**config.mk**
```make
export PLATFORM = asap7
export DESIGN_NAME = wb_rr_arbiter_flat
export DESIGN_NICKNAME = d
export VERILOG_FILES = /design/src/rtl/wb_rr_arbiter_if.sv /design/src/rtl/wb_rr_arbiter.sv /design/src/flat_wrapper.sv
export SDC_FILE = /design/constraint.sdc
export NUM_CORES = 1
export LEC_CHECK = 0
export BUFFER_PORTS_ARGS = -buffer_cell BUFx2_ASAP7_75t_R
export CORE_MARGIN = 3
export CORE_UTILIZATION = 45
export CORNER = BC
export CTS_BUF_LIST = BUFx16f_ASAP7_75t_R
export CTS_CLUSTER_SIZE = 25
export DETAILED_ROUTE_END_ITERATION = 6
export PLACE_DENSITY = 0.86
export SLEW_MARGIN = 20
export SYNTH_ARGS = -nofsm -noshare
export SYNTH_HDL_FRONTEND = slang
export SYNTH_SLANG_ARGS = --single-unit
```
**constraint.sdc**
```tcl
# times in ps, capacitances in fF
create_clock -name sys_clk -period 340 [get_ports sys_clk]
set_clock_uncertainty 20 [all_clocks]
set_input_delay 34 -clock sys_clk [delete_from_list [all_inputs] [get_ports sys_clk]]
set_output_delay 34 -clock sys_clk [all_outputs]
set_load 5 [all_outputs]
```
**src/rtl/wb_rr_arbiter_if.sv**
```systemverilog
// Wishbone bundle between the core-side masters, the arbiter and the memory bus.
// The arbiter connects through the slave modport; the cores and memory use the master modport.
interface wb_rr_arbiter_if #(
    parameter int NUM_MASTERS = 2,
    parameter int ADDR_WIDTH  = 32,
    parameter int DATA_WIDTH  = 32
);
    localparam int STRB_W = DATA_WIDTH / 8;

    logic [NUM_MASTERS-1:0]            m_cyc;
    logic [NUM_MASTERS-1:0]            m_stb;
    logic [NUM_MASTERS-1:0]            m_we;
    logic [NUM_MASTERS*STRB_W-1:0]     m_wstrb;
    logic [NUM_MASTERS*ADDR_WIDTH-1:0] m_addr;
    logic [NUM_MASTERS*DATA_WIDTH-1:0] m_wdata;
    logic [DATA_WIDTH-1:0]             m_rdata;
    logic [NUM_MASTERS-1:0]            m_ack;
    logic [NUM_MASTERS-1:0]            m_err;

    logic                              s_cyc;
    logic                              s_stb;
    logic                              s_we;
    logic [STRB_W-1:0]                 s_wstrb;
    logic [ADDR_WIDTH-1:0]             s_addr;
    logic [DATA_WIDTH-1:0]             s_wdata;
    logic [DATA_WIDTH-1:0]             s_rdata;
    logic                              s_ack;

    modport slave (
        input  m_cyc, m_stb, m_we, m_wstrb, m_addr, m_wdata,
        output m_rdata, m_ack, m_err,
        output s_cyc, s_stb, s_we, s_wstrb, s_addr, s_wdata,
        input  s_rdata, s_ack
    );

    modport master (
        output m_cyc, m_stb, m_we, m_wstrb, m_addr, m_wdata,
        input  m_rdata, m_ack, m_err,
        input  s_cyc, s_stb, s_we, s_wstrb, s_addr, s_wdata,
        output s_rdata, s_ack
    );
endinterface

```
**src/rtl/wb_rr_arbiter.sv**
```systemverilog
// Round-robin Wishbone-classic arbiter merging NUM_MASTERS masters onto one memory bus.
// Define ARB_TIMEOUT_EN to add the BUSY watchdog that ends a stuck cycle with an m_err pulse.
//
// state   | meaning
// IDLE    | waiting for any request, picks next winner round-robin
// BUSY    | slave cycle open for the granted master
// RELEASE | one dead cycle that retires ack/err and ignores stale strobes
module wb_rr_arbiter #(
    parameter int NUM_MASTERS    = 2,
    parameter int ADDR_WIDTH     = 32,
    parameter int DATA_WIDTH     = 32,
    parameter int TIMEOUT_CYCLES = 1024,
    localparam int GW            = (NUM_MASTERS > 1) ? $clog2(NUM_MASTERS) : 1
) (
    input  logic                  sys_clk,
    input  logic                  rst_n,
    wb_rr_arbiter_if.slave        bus,
    output logic [GW-1:0]         grant,
    output logic                  busy
);
    localparam int STRB_W = DATA_WIDTH / 8;

    if (NUM_MASTERS < 2 || NUM_MASTERS > 8 || (DATA_WIDTH % 8) != 0 || TIMEOUT_CYCLES < 2)
    begin : g_param_check
        $error("wb_rr_arbiter: illegal parameter combination");
    end

    typedef enum logic [1:0] {IDLE = 2'd0, BUSY = 2'd1, RELEASE = 2'd2} state_t;

    state_t                 state;
    logic [GW-1:0]          last;
    logic [GW-1:0]          winner;
    logic [GW-1:0]          cand;
    logic                   found;
    logic [NUM_MASTERS-1:0] req;
    logic [NUM_MASTERS-1:0] grant_hot;

`ifdef ARB_TIMEOUT_EN
    localparam int TW = (TIMEOUT_CYCLES > 2) ? $clog2(TIMEOUT_CYCLES) : 1;
    logic [TW-1:0] tmr;
`endif

    always_comb begin
        req       = bus.m_cyc & bus.m_stb;
        grant_hot = {{(NUM_MASTERS-1){1'b0}}, 1'b1} << grant;
    end

    // Search starts one past the last winner so every requester is served in turn.
    always_comb begin
        winner = last;
        cand   = last;
        found  = 1'b0;
        for (int k = 1; k <= NUM_MASTERS; k++) begin
            cand = GW'((int'(last) + k) % NUM_MASTERS);
            if (!found && req[cand]) begin
                found  = 1'b1;
                winner = cand;
            end
        end
    end

    always_ff @(posedge sys_clk) begin
        if (!rst_n) begin
            state       <= IDLE;
            last        <= GW'(NUM_MASTERS - 1);
            grant       <= '0;
            busy        <= 1'b0;
            bus.s_cyc   <= 1'b0;
            bus.s_stb   <= 1'b0;
            bus.s_we    <= 1'b0;
            bus.s_wstrb <= '0;
            bus.s_addr  <= '0;
            bus.s_wdata <= '0;
            bus.m_ack   <= '0;
            bus.m_err   <= '0;
            bus.m_rdata <= '0;
`ifdef ARB_TIMEOUT_EN
            tmr         <= '0;
`endif
        end else begin
            case (state)
                IDLE: begin
                    if (|req) begin
                        bus.s_we    <= bus.m_we[winner];
                        bus.s_wstrb <= bus.m_wstrb[winner*STRB_W +: STRB_W];
                        bus.s_addr  <= bus.m_addr[winner*ADDR_WIDTH +: ADDR_WIDTH];
                        bus.s_wdata <= bus.m_wdata[winner*DATA_WIDTH +: DATA_WIDTH];
                        bus.s_cyc   <= 1'b1;
                        bus.s_stb   <= 1'b1;
                        grant       <= winner;
                        last        <= winner;
                        busy        <= 1'b1;
                        state       <= BUSY;
`ifdef ARB_TIMEOUT_EN
                        tmr         <= TW'(TIMEOUT_CYCLES - 1);
`endif
                    end
                end
                BUSY: begin
                    // Abort outranks a simultaneous ack: the master has already left.
                    if (!bus.m_cyc[grant]) begin
                        bus.s_cyc <= 1'b0;
                        bus.s_stb <= 1'b0;
                        busy      <= 1'b0;
                        state     <= RELEASE;
                    end else if (bus.s_ack) begin
                        bus.s_cyc   <= 1'b0;
                        bus.s_stb   <= 1'b0;
                        bus.m_ack   <= grant_hot;
                        bus.m_rdata <= bus.s_rdata;
                        busy        <= 1'b0;
                        state       <= RELEASE;
                    end
`ifdef ARB_TIMEOUT_EN
                    else if (tmr == '0) begin
                        bus.s_cyc <= 1'b0;
                        bus.s_stb <= 1'b0;
                        bus.m_err <= grant_hot;
                        busy      <= 1'b0;
                        state     <= RELEASE;
                    end else begin
                        tmr <= tmr - TW'(1);
                    end
`endif
                end
                RELEASE: begin
                    bus.m_ack <= '0;
                    bus.m_err <= '0;
                    state     <= IDLE;
                end
                default: state <= IDLE;
            endcase
        end
    end
endmodule

```
**src/flat_wrapper.sv**
```systemverilog
// flat-port wrapper written by rule: the top's interface ports become plain ports
module wb_rr_arbiter_flat 
#(
    parameter int NUM_MASTERS    = 2,
    parameter int ADDR_WIDTH     = 32,
    parameter int DATA_WIDTH     = 32,
    parameter int TIMEOUT_CYCLES = 1024,
    localparam int GW            = (NUM_MASTERS > 1) ? $clog2(NUM_MASTERS) : 1
)
  (sys_clk, rst_n, grant, busy, bus_m_cyc, bus_m_stb, bus_m_we, bus_m_wstrb, bus_m_addr, bus_m_wdata, bus_m_rdata, bus_m_ack, bus_m_err, bus_s_cyc, bus_s_stb, bus_s_we, bus_s_wstrb, bus_s_addr, bus_s_wdata, bus_s_rdata, bus_s_ack);
  wb_rr_arbiter_if #(.NUM_MASTERS(NUM_MASTERS), .ADDR_WIDTH(ADDR_WIDTH), .DATA_WIDTH(DATA_WIDTH)) bus_i ();
  input  logic sys_clk;
  input  logic rst_n;
  output logic [GW-1:0] grant;
  output logic busy;
  input wire logic [$bits(bus_i.m_cyc)-1:0] bus_m_cyc;
  input wire logic [$bits(bus_i.m_stb)-1:0] bus_m_stb;
  input wire logic [$bits(bus_i.m_we)-1:0] bus_m_we;
  input wire logic [$bits(bus_i.m_wstrb)-1:0] bus_m_wstrb;
  input wire logic [$bits(bus_i.m_addr)-1:0] bus_m_addr;
  input wire logic [$bits(bus_i.m_wdata)-1:0] bus_m_wdata;
  output wire logic [$bits(bus_i.m_rdata)-1:0] bus_m_rdata;
  output wire logic [$bits(bus_i.m_ack)-1:0] bus_m_ack;
  output wire logic [$bits(bus_i.m_err)-1:0] bus_m_err;
  output wire logic [$bits(bus_i.s_cyc)-1:0] bus_s_cyc;
  output wire logic [$bits(bus_i.s_stb)-1:0] bus_s_stb;
  output wire logic [$bits(bus_i.s_we)-1:0] bus_s_we;
  output wire logic [$bits(bus_i.s_wstrb)-1:0] bus_s_wstrb;
  output wire logic [$bits(bus_i.s_addr)-1:0] bus_s_addr;
  output wire logic [$bits(bus_i.s_wdata)-1:0] bus_s_wdata;
  input wire logic [$bits(bus_i.s_rdata)-1:0] bus_s_rdata;
  input wire logic [$bits(bus_i.s_ack)-1:0] bus_s_ack;
  assign bus_i.m_cyc = bus_m_cyc;
  assign bus_i.m_stb = bus_m_stb;
  assign bus_i.m_we = bus_m_we;
  assign bus_i.m_wstrb = bus_m_wstrb;
  assign bus_i.m_addr = bus_m_addr;
  assign bus_i.m_wdata = bus_m_wdata;
  assign bus_m_rdata = bus_i.m_rdata;
  assign bus_m_ack = bus_i.m_ack;
  assign bus_m_err = bus_i.m_err;
  assign bus_s_cyc = bus_i.s_cyc;
  assign bus_s_stb = bus_i.s_stb;
  assign bus_s_we = bus_i.s_we;
  assign bus_s_wstrb = bus_i.s_wstrb;
  assign bus_s_addr = bus_i.s_addr;
  assign bus_s_wdata = bus_i.s_wdata;
  assign bus_i.s_rdata = bus_s_rdata;
  assign bus_i.s_ack = bus_s_ack;
  wb_rr_arbiter #(.NUM_MASTERS(NUM_MASTERS), .ADDR_WIDTH(ADDR_WIDTH), .DATA_WIDTH(DATA_WIDTH), .TIMEOUT_CYCLES(TIMEOUT_CYCLES)) u_core (.sys_clk(sys_clk), .rst_n(rst_n), .bus(bus_i), .grant(grant), .busy(busy));
endmodule
```
**asap7_excerpts/config.mk**
```make
# Some lines of asap7/config.mk
# A value set with ?= is a default, which the design's own settings replace.
export DONT_USE_CELLS          = *x1p*_ASAP7* *xp*_ASAP7*
export DONT_USE_CELLS          += SDF* ICG*
export PLACE_DENSITY ?= 0.60
export MIN_ROUTING_LAYER       ?= M2
export MIN_CLK_ROUTING_LAYER   ?= M4
export MAX_ROUTING_LAYER       ?= M7
```
**asap7_excerpts/tech.lef**
```lef
# Some lines of asap7/lef/asap7_tech_1x_201209.lef
LAYER M1
  TYPE ROUTING ;
  DIRECTION VERTICAL ;
  PITCH 0.036 ;
  WIDTH 0.018 ;
END M1
LAYER M2
  TYPE ROUTING ;
  DIRECTION HORIZONTAL ;
  WIDTH 0.018 ;
  PITCH 0.045 0.036 ;
END M2
LAYER M3
  TYPE ROUTING ;
  DIRECTION VERTICAL ;
  PITCH 0.036 ;
  WIDTH 0.018 ;
END M3
LAYER M4
  TYPE ROUTING ;
  DIRECTION HORIZONTAL ;
  PITCH 0.048 ;
  WIDTH 0.024 ;
END M4
LAYER M5
  TYPE ROUTING ;
  DIRECTION VERTICAL ;
  PITCH 0.048 ;
  WIDTH 0.024 ;
END M5
LAYER M6
  TYPE ROUTING ;
  DIRECTION HORIZONTAL ;
  PITCH 0.064 ;
  WIDTH 0.032 ;
END M6
LAYER M7
  TYPE ROUTING ;
  DIRECTION VERTICAL ;
  PITCH 0.064 ;
  WIDTH 0.032 ;
  TYPE ROUTING ;
  DIRECTION VERTICAL ;
END M7
# Some lines of asap7/lef/asap7sc7p5t_28_R_1x_220121a.lef
SITE asap7sc7p5t
  CLASS CORE ;
  SIZE 0.054 BY 0.270 ;
END asap7sc7p5t
```
**asap7_excerpts/setRC.tcl**
```tcl
# Some lines of asap7/setRC.tcl
# Resistance in kohm and capacitance in fF, per um of wire. Final timing uses extracted values instead.
set_layer_rc -layer M2 -resistance 4.62311E-02 -capacitance 1.84542E-01
set_layer_rc -layer M3 -resistance 3.63251E-02 -capacitance 1.53955E-01
set_layer_rc -layer M4 -resistance 2.03083E-02 -capacitance 1.89434E-01
set_layer_rc -layer M5 -resistance 1.93005E-02 -capacitance 1.71593E-01
set_layer_rc -layer M6 -resistance 1.18619E-02 -capacitance 1.76146E-01
set_layer_rc -layer M7 -resistance 1.25311E-02 -capacitance 1.47030E-01
set_wire_rc -signal -resistance 3.23151E-02 -capacitance 1.73323E-01
set_wire_rc -clock -resistance 5.13971E-02 -capacitance 1.44549E-01
```
**asap7_excerpts/cells.lib**
```liberty
/* Parts of the Liberty data used for synthesis and timing (excerpt, values as in the source).
   Cells: for some kinds of gate, the type with the most total area after synthesis. Some cells of
   the worst setup path after layout are included. Delay tables are given for some arcs of that
   path, cut to the rows and columns near its slews and loads. Of an arc's conditions, only those
   that set its delay on the path are kept. Units and nominal conditions, the same in each file, are
   given once. Everything else is left out. */
/* asap7/lib/NLDM/asap7sc7p5t_INVBUF_RVT_FF_nldm_220122.lib.gz */
library (asap7sc7p5t_INVBUF_RVT_FF_nldm_211120) {
  delay_model : table_lookup;
  capacitive_load_unit (1,ff);
  leakage_power_unit : "1pW";
  time_unit : "1ps";
  voltage_unit : "1V";
  nom_temperature : 0;
  nom_voltage : 0.77;
  operating_conditions (PVT_0P77V_0C) {
    process : 1;
    temperature : 0;
    voltage : 0.77;
  }
  lu_table_template (delay_template_7x7_x1) {
    variable_1 : input_net_transition;
    variable_2 : total_output_net_capacitance;
  }
  cell (BUFx2_ASAP7_75t_R) {
    area : 0.0729;
    leakage_power () {
      value : 86.9786;
    }
    pin (Y) {
      direction : output;
      function : "A";
      max_capacitance : 92.16;
    }
    pin (A) {
      direction : input;
      capacitance : 0.577042;
      rise_capacitance : 0.577042;
      fall_capacitance : 0.576706;
    }
  }
  cell (BUFx6f_ASAP7_75t_R) {
    area : 0.1458;
    pin (Y) {
      direction : output;
      function : "A";
      max_capacitance : 184.32;
      timing () {
        related_pin : "A";
        timing_sense : positive_unate;
        timing_type : combinational;
        cell_fall (delay_template_7x7_x1) {
          index_1 ("40, 80");
          index_2 ("11.52, 23.04, 46.08");
          values ( \
            "25.426, 30.38, 39.6808", \
            "31.9833, 37.1106, 46.4456" \
          );
        }
      }
    }
    pin (A) {
      direction : input;
      capacitance : 1.33316;
      rise_capacitance : 1.33316;
      fall_capacitance : 1.32962;
    }
  }
  cell (INVx1_ASAP7_75t_R) {
    area : 0.04374;
    leakage_power () {
      value : 32.6162;
    }
    pin (Y) {
      direction : output;
      function : "!A";
      max_capacitance : 46.08;
    }
    pin (A) {
      direction : input;
      capacitance : 0.683716;
      rise_capacitance : 0.683678;
      fall_capacitance : 0.683716;
    }
  }
}
/* asap7/lib/NLDM/asap7sc7p5t_OA_RVT_FF_nldm_211120.lib.gz */
library (asap7sc7p5t_OA_RVT_FF_nldm_211120) {
  lu_table_template (delay_template_7x7_x1) {
    variable_1 : input_net_transition;
    variable_2 : total_output_net_capacitance;
  }
  cell (OA211x2_ASAP7_75t_R) {
    area : 0.11664;
    leakage_power () {
      value : 109.87;
    }
    pin (Y) {
      direction : output;
      function : "(A1 * B * C) + (A2 * B * C)";
      max_capacitance : 92.16;
      timing () {
        related_pin : "C";
        timing_sense : positive_unate;
        timing_type : combinational;
        when : "(A1 * A2 * B)";
        cell_fall (delay_template_7x7_x1) {
          index_1 ("5, 10, 20");
          index_2 ("1.44, 2.88, 5.76");
          values ( \
            "27.1437, 30.0481, 34.6625", \
            "28.6706, 31.5883, 36.2155", \
            "31.9513, 34.8739, 39.486" \
          );
        }
      }
    }
    pin (A1) {
      direction : input;
      capacitance : 0.541166;
      rise_capacitance : 0.536639;
      fall_capacitance : 0.541166;
    }
    pin (A2) {
      direction : input;
      capacitance : 0.570419;
      rise_capacitance : 0.570067;
      fall_capacitance : 0.570419;
    }
    pin (B) {
      direction : input;
      capacitance : 0.437017;
      rise_capacitance : 0.437017;
      fall_capacitance : 0.430291;
    }
    pin (C) {
      direction : input;
      capacitance : 0.447261;
      rise_capacitance : 0.447261;
      fall_capacitance : 0.439142;
    }
  }
  cell (OA21x2_ASAP7_75t_R) {
    area : 0.10206;
    pin (Y) {
      direction : output;
      function : "(A1 * B) + (A2 * B)";
      max_capacitance : 92.16;
      timing () {
        related_pin : "A2";
        timing_sense : positive_unate;
        timing_type : combinational;
        cell_fall (delay_template_7x7_x1) {
          index_1 ("40, 80");
          index_2 ("1.44, 2.88");
          values ( \
            "25.9783, 28.526", \
            "32.7493, 35.4234" \
          );
        }
      }
    }
    pin (A1) {
      direction : input;
      capacitance : 0.618357;
      rise_capacitance : 0.61012;
      fall_capacitance : 0.618357;
    }
    pin (A2) {
      direction : input;
      capacitance : 0.64849;
      rise_capacitance : 0.64849;
      fall_capacitance : 0.648421;
    }
    pin (B) {
      direction : input;
      capacitance : 0.636321;
      rise_capacitance : 0.636321;
      fall_capacitance : 0.629252;
    }
  }
}
/* asap7/lib/NLDM/asap7sc7p5t_SIMPLE_RVT_FF_nldm_211120.lib.gz */
library (asap7sc7p5t_SIMPLE_RVT_FF_nldm_250407) {
  lu_table_template (delay_template_7x7) {
    variable_1 : input_net_transition;
    variable_2 : total_output_net_capacitance;
  }
  cell (AND2x2_ASAP7_75t_R) {
    area : 0.08748;
    pin (Y) {
      direction : output;
      function : "(A * B)";
      max_capacitance : 92.16;
      timing () {
        related_pin : "A";
        timing_sense : positive_unate;
        timing_type : combinational;
        cell_fall (delay_template_7x7) {
          index_1 ("40, 80");
          index_2 ("1.44, 2.88");
          values ( \
            "25.0816, 27.4386", \
            "32.54, 35.0937" \
          );
        }
      }
      timing () {
        related_pin : "B";
        timing_sense : positive_unate;
        timing_type : combinational;
        cell_fall (delay_template_7x7) {
          index_1 ("5, 10, 20");
          index_2 ("11.52, 23.04");
          values ( \
            "26.9498, 40.448", \
            "28.6146, 42.1023", \
            "31.8057, 45.2973" \
          );
        }
      }
    }
    pin (A) {
      direction : input;
      capacitance : 0.565527;
      rise_capacitance : 0.565527;
      fall_capacitance : 0.554236;
    }
    pin (B) {
      direction : input;
      capacitance : 0.577011;
      rise_capacitance : 0.576139;
      fall_capacitance : 0.577011;
    }
  }
  cell (OR5x1_ASAP7_75t_R) {
    area : 0.11664;
    cell_leakage_power : 60.5018;
    leakage_power () {
      value : 60.5018;
    }
    pin (Y) {
      direction : output;
      function : "(A) + (B) + (C) + (D) + (E)";
      max_capacitance : 46.08;
    }
    pin (A) {
      direction : input;
      capacitance : 0.56734;
      rise_capacitance : 0.56734;
      fall_capacitance : 0.565436;
    }
    pin (B) {
      direction : input;
      capacitance : 0.522478;
      rise_capacitance : 0.511084;
      fall_capacitance : 0.522478;
    }
    pin (C) {
      direction : input;
      capacitance : 0.520474;
      rise_capacitance : 0.508527;
      fall_capacitance : 0.520474;
    }
    pin (D) {
      direction : input;
      capacitance : 0.52088;
      rise_capacitance : 0.508005;
      fall_capacitance : 0.52088;
    }
    pin (E) {
      direction : input;
      capacitance : 0.561649;
      rise_capacitance : 0.547954;
      fall_capacitance : 0.561649;
    }
  }
}
/* asap7/lib/NLDM/asap7sc7p5t_SEQ_RVT_FF_nldm_220123.lib */
library (asap7sc7p5t_SEQ_RVT_FF_nldm_220123) {
  lu_table_template (delay_template_7x7) {
    variable_1 : input_net_transition;
    variable_2 : total_output_net_capacitance;
  }
  cell (DFFHQNx1_ASAP7_75t_R) {
    area : 0.2916;
    leakage_power () {
      value : 150.698;
    }
    pin (QN) {
      direction : output;
      function : "IQN";
      max_capacitance : 46.08;
      timing () {
        related_pin : "CLK";
        timing_sense : non_unate;
        timing_type : rising_edge;
        cell_fall (delay_template_7x7) {
          index_1 ("10, 20");
          index_2 ("5.76, 11.52");
          values ( \
            "51.954, 66.7169", \
            "54.6668, 69.46" \
          );
        }
      }
    }
    pin (CLK) {
      direction : input;
      capacitance : 0.52201;
      rise_capacitance : 0.517449;
      fall_capacitance : 0.52201;
    }
    pin (D) {
      direction : input;
      capacitance : 0.62135;
      rise_capacitance : 0.62135;
      fall_capacitance : 0.619256;
    }
    ff (IQN,IQNN) {
      clocked_on : "CLK";
      next_state : "!D";
    }
  }
}
```
Yosys cells after proc, flatten, opt, wreduce, memory -nomap -nowiden
Cells that the tools add are included.
{"block": "totals", "regBits": 108, "elab_cells": 60}
{"block": "classes", "addsub": 2, "order_cmp": 4, "n_eq_ne": 6, "shift": 4, "n_mux": 22, "bitwise_logic": 1, "n_reduce_logical": 11}
{"op": "indexed part select 64 x 7 -> 32 bit", "count": 2}
{"op": "2-to-1 mux 1 bit", "count": 14}
{"op": "2-to-1 mux 2 bit", "count": 5}
{"op": "AND reduction 3 bit", "count": 3}
{"op": "< comparator 1 x 2 -> 1 bit (second input constant)", "count": 4}
{"op": "one-hot mux 2 bit (2 select lines)", "count": 2}
{"op": "indexed part select 8 x 4 -> 4 bit", "count": 1}
{"op": "inequality test 2 x 1 -> 1 bit (second input constant)", "count": 2}
{"op": "AND reduction 2 bit", "count": 2}
{"op": "nonzero test 2 bit", "count": 2}
{"op": "inequality test 3 bit (second input constant)", "count": 1}
{"op": "adder 1 bit (second input constant)", "count": 2}
{"op": "AND 2 bit", "count": 1}
{"op": "equality test 2 x 1 -> 1 bit (second input constant)", "count": 1}
{"op": "equality test 2 bit (second input constant)", "count": 1}
{"op": "zero test 2 bit", "count": 1}
{"op": "inequality test 2 bit (second input constant)", "count": 1}
{"op": "one-hot mux 1 bit (2 select lines)", "count": 1}
{"op": "OR reduction 2 bit", "count": 1}
{"op": "left shift 1 x 1 -> 2 bit (first input constant)", "count": 1}
{"op": "logical AND 1 bit", "count": 1}
{"op": "zero test 1 bit", "count": 1}

Depth between registers and ports, before layout
{"block": "logic_depth", "word_depth": 9, "ltp_mapped": 6, "ltp_nobuf": 4}

Worst setup path before layout
Ideal clock, no wire load.
{"block": "synth_timing", "kind": "reg-to-reg", "start": "register u_core.last", "end": "register u_core.bus.s_wdata[0] (netlist name)", "setup_time_ps": 15.2, "arrival_time_ps": 163.3, "t_required_ps": 304.8, "setup_slack_ps": 141.5, "stages_incl_launch_ff": 7, "synth_period_minus_slack_ps": 198.5, "cell_sequence": "DFFHQNx1 -> INVx1 -> NOR2x2 -> NOR2x1 -> BUFx2 -> BUFx2 -> OA211x2"}
{"block": "synth_between", "elab_chain_cells": 8, "word_cells_on_any_way": 12, "cone_classes": "2 x add/sub; 1 x shift; 7 x mux; 2 x reduce/logical"}
{"element": "from (decl)", "line_no": "wb_rr_arbiter.sv:31", "rtl": "logic [GW-1:0] last;"}
{"element": "from (signal assigned)", "line_no": "wb_rr_arbiter.sv:65", "rtl": "last <= GW'(NUM_MASTERS - 1);"}
{"element": "from (signal assigned)", "line_no": "wb_rr_arbiter.sv:91", "rtl": "last <= winner;"}
{"element": "adder 1 bit", "line_no": "wb_rr_arbiter.sv:54", "rtl": "cand = GW'((int'(last) + k) % NUM_MASTERS);"}
{"element": "2-to-1 mux 1 bit (not written as such) (2 in a row)", "line_no": "wb_rr_arbiter.sv:55", "rtl": "if (!found && req[cand]) begin"}
{"element": "2-to-1 mux 1 bit", "line_no": "wb_rr_arbiter.sv:55"}
{"element": "zero test 1 bit", "line_no": "wb_rr_arbiter.sv:55"}
{"element": "logical AND 1 bit", "line_no": "wb_rr_arbiter.sv:55"}
{"element": "2-to-1 mux 1 bit *", "line_no": "wb_rr_arbiter.sv:55"}
{"element": "indexed part select 64 x 7 -> 32 bit *", "line_no": "wb_rr_arbiter.sv:87", "rtl": "bus.s_wdata <= bus.m_wdata[winner*DATA_WIDTH +: DATA_WIDTH];"}
Every way passes the cells marked *; elsewhere a longest branch is shown, timed or not. The select of a mux whose other input is x is not followed.
A chain may end at the register's enable or synchronous reset.

Final worst setup path
{"block": "layout_timing", "start": "register u_core.state[0]", "end": "register u_core.bus.s_addr[23] (netlist name)"}
{"block": "layout_between", "elab_chain_cells": 2}
{"element": "from (decl)", "line_no": "wb_rr_arbiter.sv:30", "rtl": "state_t state;"}
{"element": "from (signal assigned)", "line_no": "wb_rr_arbiter.sv:64", "rtl": "state <= IDLE;"}
{"element": "from (signal assigned)", "line_no": "wb_rr_arbiter.sv:93", "rtl": "state <= BUSY;"}
{"element": "from (signal assigned)", "line_no": "wb_rr_arbiter.sv:105", "rtl": "state <= RELEASE;"}
{"element": "zero test 2 bit", "line_no": "wb_rr_arbiter.sv:81", "rtl": "case (state)"}
{"element": "AND reduction 2 bit (no source line)"}
No other way between the ends.

The excerpt's cells in the synthesized netlist
{"cell_type": "DFFHQNx1", "count": 108, "total_area_um2": 31.493}
{"cell_type": "OA211x2", "count": 104, "total_area_um2": 12.131}
{"cell_type": "OR5x1", "count": 69, "total_area_um2": 8.048}
{"cell_type": "OA21x2", "count": 71, "total_area_um2": 7.246}
{"cell_type": "BUFx2", "count": 74, "total_area_um2": 5.395}
{"cell_type": "INVx1", "count": 109, "total_area_um2": 4.768}
{"cell_type": "BUFx6f", "count": 5, "total_area_um2": 0.729}
{"cell_type": "AND2x2", "count": 5, "total_area_um2": 0.437}
{"cell_type": "types not in the excerpt (18)", "count": 135, "total_area_um2": 12.830}
{"cell_type": "total", "count": 680, "total_area_um2": 83.077}

Cell delays on the worst setup path of the routed design
Loads are pin plus wire capacitance. Wire resistance can move a delay away from a plain table lookup.
{"block": "layout_launch", "kind": "reg-to-reg", "launch_clk_at_ps": 38.9}
{"cell_type": "DFFHQNx1", "arc": "CLK -> QN", "edge_in_out": "rise -> fall", "input_wire_delay_ps": 0.0, "input_transition_ps": 10.9, "fanout": 6, "load_fF": 6.20, "cell_delay_ps": 53.0}
{"cell_type": "AND2x2", "arc": "A -> Y", "edge_in_out": "fall -> fall", "input_wire_delay_ps": 0.5, "input_transition_ps": 41.5, "fanout": 2, "load_fF": 1.17, "cell_delay_ps": 24.9}
{"cell_type": "AND2x2", "arc": "B -> Y", "edge_in_out": "fall -> fall", "input_wire_delay_ps": 0.1, "input_transition_ps": 7.7, "fanout": 19, "load_fF": 17.47, "cell_delay_ps": 33.2}
{"cell_type": "BUFx6f", "arc": "A -> Y", "edge_in_out": "fall -> fall", "input_wire_delay_ps": 2.0, "input_transition_ps": 50.6, "fanout": 31, "load_fF": 25.79, "cell_delay_ps": 26.6}
{"cell_type": "OA21x2", "arc": "A2 -> Y", "edge_in_out": "fall -> fall", "input_wire_delay_ps": 15.0, "input_transition_ps": 53.9, "fanout": 1, "load_fF": 0.73, "cell_delay_ps": 27.0}
{"cell_type": "OA211x2", "arc": "C -> Y", "edge_in_out": "fall -> fall", "input_wire_delay_ps": 0.1, "input_transition_ps": 7.8, "fanout": 1, "load_fF": 0.74, "cell_delay_ps": 26.6}
{"block": "layout_path_end", "arrival_time_ps": 248.1, "t_required_ps": 356.1, "setup_slack_ps": 108.0}

==> results.json <==
{
  "h-tree-depth": 3,
  "ys_top_cells_by_count": "INVx1, DFFHQNx1, OA211x2",
  "drv_slew": 0,
  "firstDrtPassIters": 5,
  "reg2reg_slack_ps": 108,
  "cp_slowest_cell": "DFFHQNx1",
  "synth_area_leaders": "DFFHQNx1, OA211x2, OR5x1, OA21x2, OR3x1",
  "async_flop_share_pct": 0,
  "initial_core_util_pct": 46.3,
  "ys.flop_type": "DFFHQNx1",
  "nets": 1086,
  "min_period_ps": 232,
  "synth.distinct_cells": 26,
  "routedWlPerCell_um": 2.81,
  "power.density_nw_per_um2": 13900,
  "drive_gt1_share_pct": 55.3,
  "r2r-start": "u_core.state[0]",
  "synthCells": 680,
  "core_um2": 179,
  "critical_path_buf_inv_count": 1,
  "whs_path_depth": 3,
  "area_growth_pct": 27.7,
  "die_area_um2": 384,
  "slowest_delay_ps": 53,
  "rsz0062_at_grt": "no",
  "syn_area_um2": 83.1,
  "cp_max_fo": 31,
  "critPathKind": "register to register",
  "dp_hpwl_um": 2180,
  "drt_iter0_drc": 257,
  "fin_hold_ws_ps": 6.96,
  "grt_max_degree": 83,
  "num_rows": 49,
  "yosys_warnings": 1,
  "reg2reg_depth": 5,
  "clk_latency_ps": 39,
  "yosysMostFrequentCell": "INVx1",
  "post_drt_via_cell_ratio": 7.57,
  "synth_top_area_share_pct": 37.9,
  "ir_drop_uv": 4660,
  "path_cells": "AND2x2 -> AND2x2 -> BUFx6f -> OA21x2 -> OA211x2",
  "hold_violations": 0,
  "dieWidth_um": 19.6,
  "ant_nets": 0,
  "cp_data_arrival_time_ps": 248,
  "crit_path_frequent_cell": "AND2x2",
  "finalSetupViolCount": 0,
  "reg2reg_to": "u_core.bus.s_addr[23]",
  "grt-ovfl-total": 0,
  "slew_headroom_pct": 51.0,
  "route.detailed.drc": 0,
  "cts_tree": "done",
  "whs_endpoint": "u_core.bus.m_ack[1]",
  "die_h_um": 19.6,
  "grt_usage_pct": 8.42,
  "ys_seq_area_share_pct": 37.9,
  "fmax_mhz": 4310,
  "cap_violations": 0,
  "cp_data_required_time_ps": 356,
  "leakagePower_nw": 66.4,
  "period_share_pct": 68.2,
  "fin_util_pct": 59.2,
  "dr_total_vias": 7661,
  "crit_family": "simple AND/OR/NAND/NOR gates",
  "status": "finished clean",
  "critPathLaunchType": "register",
  "wirelength_um": 2850,
  "avgSynthCellArea_um2": 0.122,
  "cp-end-kind": "register",
  "nFillCells": 912,
  "worstHoldPathType": "input port to register",
  "grt_pass1_vias": 6848,
  "cts-root-buf": "BUFx16f",
  "cts_setup_buffers": 0,
  "antenna_cells": 0,
  "cts_buffer_depth": 2,
  "min-delay-start": "bus_m_cyc[1]",
  "fin_setup_tns_ps": 0,
  "ys_seq_elements": 108,
  "worstMarginPinSlew_ps": 157,
  "port_buffers": 283,
  "globalplace.congestion": 0.558,
  "io_pins": 286,
  "cts.sinks": 108,
  "numCtsBuffers": 9,
  "cts.clk_slew.worst_paths_ps": 11,
  "grt_pass1_wl_um": 4060,
  "yosys.area.top_type": "DFFHQNx1"
}
==> timing repair <==
item	4_1_cts	5_1_grt
resized for setup	0	0
setup endpoints to repair	0	0
hold buffers	1	0
endpoints found under the hold margin	1	0
==> worst max path at each step <==
stage                         start  cells past startpoint  slack (ps)                      to
CTS                 u_core.state[0]                      5         110   u_core.bus.s_addr[20]
global route        u_core.state[0]                      4         102  u_core.bus.m_rdata[11]
detailed placement        bus_s_ack                      5          92  u_core.bus.m_rdata[15]
global placement          bus_s_ack                      5          91  u_core.bus.m_rdata[20]
floorplan               u_core.last                      6         141   u_core.bus.s_wdata[0]
finish              u_core.state[0]                      5         108   u_core.bus.s_addr[23]
==> metal layers <==
metal	GRT usage (%)	vias up	wire, µm	part of all wire [%]
M1	-	2943	-	-
M2	16.0	3960	926	33
M3	12.8	608	1040	37
M4	8.41	148	591	21
M5	5.20	2	288	10
M6	0	0	0	0
M7	0	-	0	0
==> worst min-delay path, cell delays in order <==
cell	delay, ps
BUFx2	14
AND5x1	17
AO21x1	12
==> stage by stage <==
step | setup WS [ps] | area, µm² | std cells | power, mW
3_3_place_gp | 91.3 | 102 | 995 | 1.01
5_1_grt | 102 | 106 | 1012 | 1.51
2_1_floorplan | 141 | 83.1 | 681 | 0.909
6_report | 108 | 106 | 1012 | 1.47
3_5_place_dp | 91.8 | 102 | 995 | 1.02
4_1_cts | 110 | 106 | 1012 | 1.48
==> cells in the final DEF (no fill, tap or decap), types with 3 or more instances in the layout <==
| cell | instances |
|---|---|
| BUFx2 | 284 |
| INVx1 | 109 |
| DFFHQNx1 | 108 |
| OA211x2 | 104 |
| OR3x1 | 71 |
| OA21x2 | 71 |
| OR5x1 | 69 |
| OR4x1 | 32 |
| BUFx3 | 15 |
| BUFx16f | 9 |
| AND2x2 | 5 |
| BUFx6f | 4 |
| NOR2x1 | 3 |
| AND3x1 | 3 |
==> cells by family (layout without fill, tap and decap cells) <==
group | count (synthesis) | after routing | synth area share [%]
AOI/OAI and AO/OA | 181 | 181 | 24.1
buffers and inverters | 196 | 429 | 14.0
DFF | 108 | 108 | 37.9
other | 1 | 2 | 0.0527
and+or+nand+nor | 194 | 194 | 23.9
==> layout make-up <==
cell class / instances / area [µm²] / share of cell area, %
Sequential cell: 108 / 31.5 / 29.7
Timing Repair Buffer: 303 / 22.6 / 21.3
Multi-Input combinational cell: 375 / 40.0 / 37.7
Inverter: 110 / 4.83 / 4.55
Clock buffer: 9 / 2.89 / 2.72
Clock inverter: 7 / 1.36 / 1.28
Tie cell: 2 / 0.0875 / 0.0824
Tap cell: 98 / 2.86 / 2.69
==> flip-flops by register name, indices dropped and copies added, names as in the netlist <==
signal and count:
u_core.bus.s_we 1, u_core.grant 1, u_core.bus.m_rdata 32, u_core.busy 1, u_core.bus.m_ack 2, u_core.bus.s_wstrb 4, u_core.state 2, u_core.bus.s_wdata 32
u_core.bus.s_addr 32, u_core.last 1
==> report_power, final <==
part	total, mW	internal [mW]	switching (mW)
registers	0.557	0.543	0.0139
logic	0.446	0.201	0.244
clock network	0.471	0.257	0.213
Note: power is estimated with default switching activity, not from simulation.
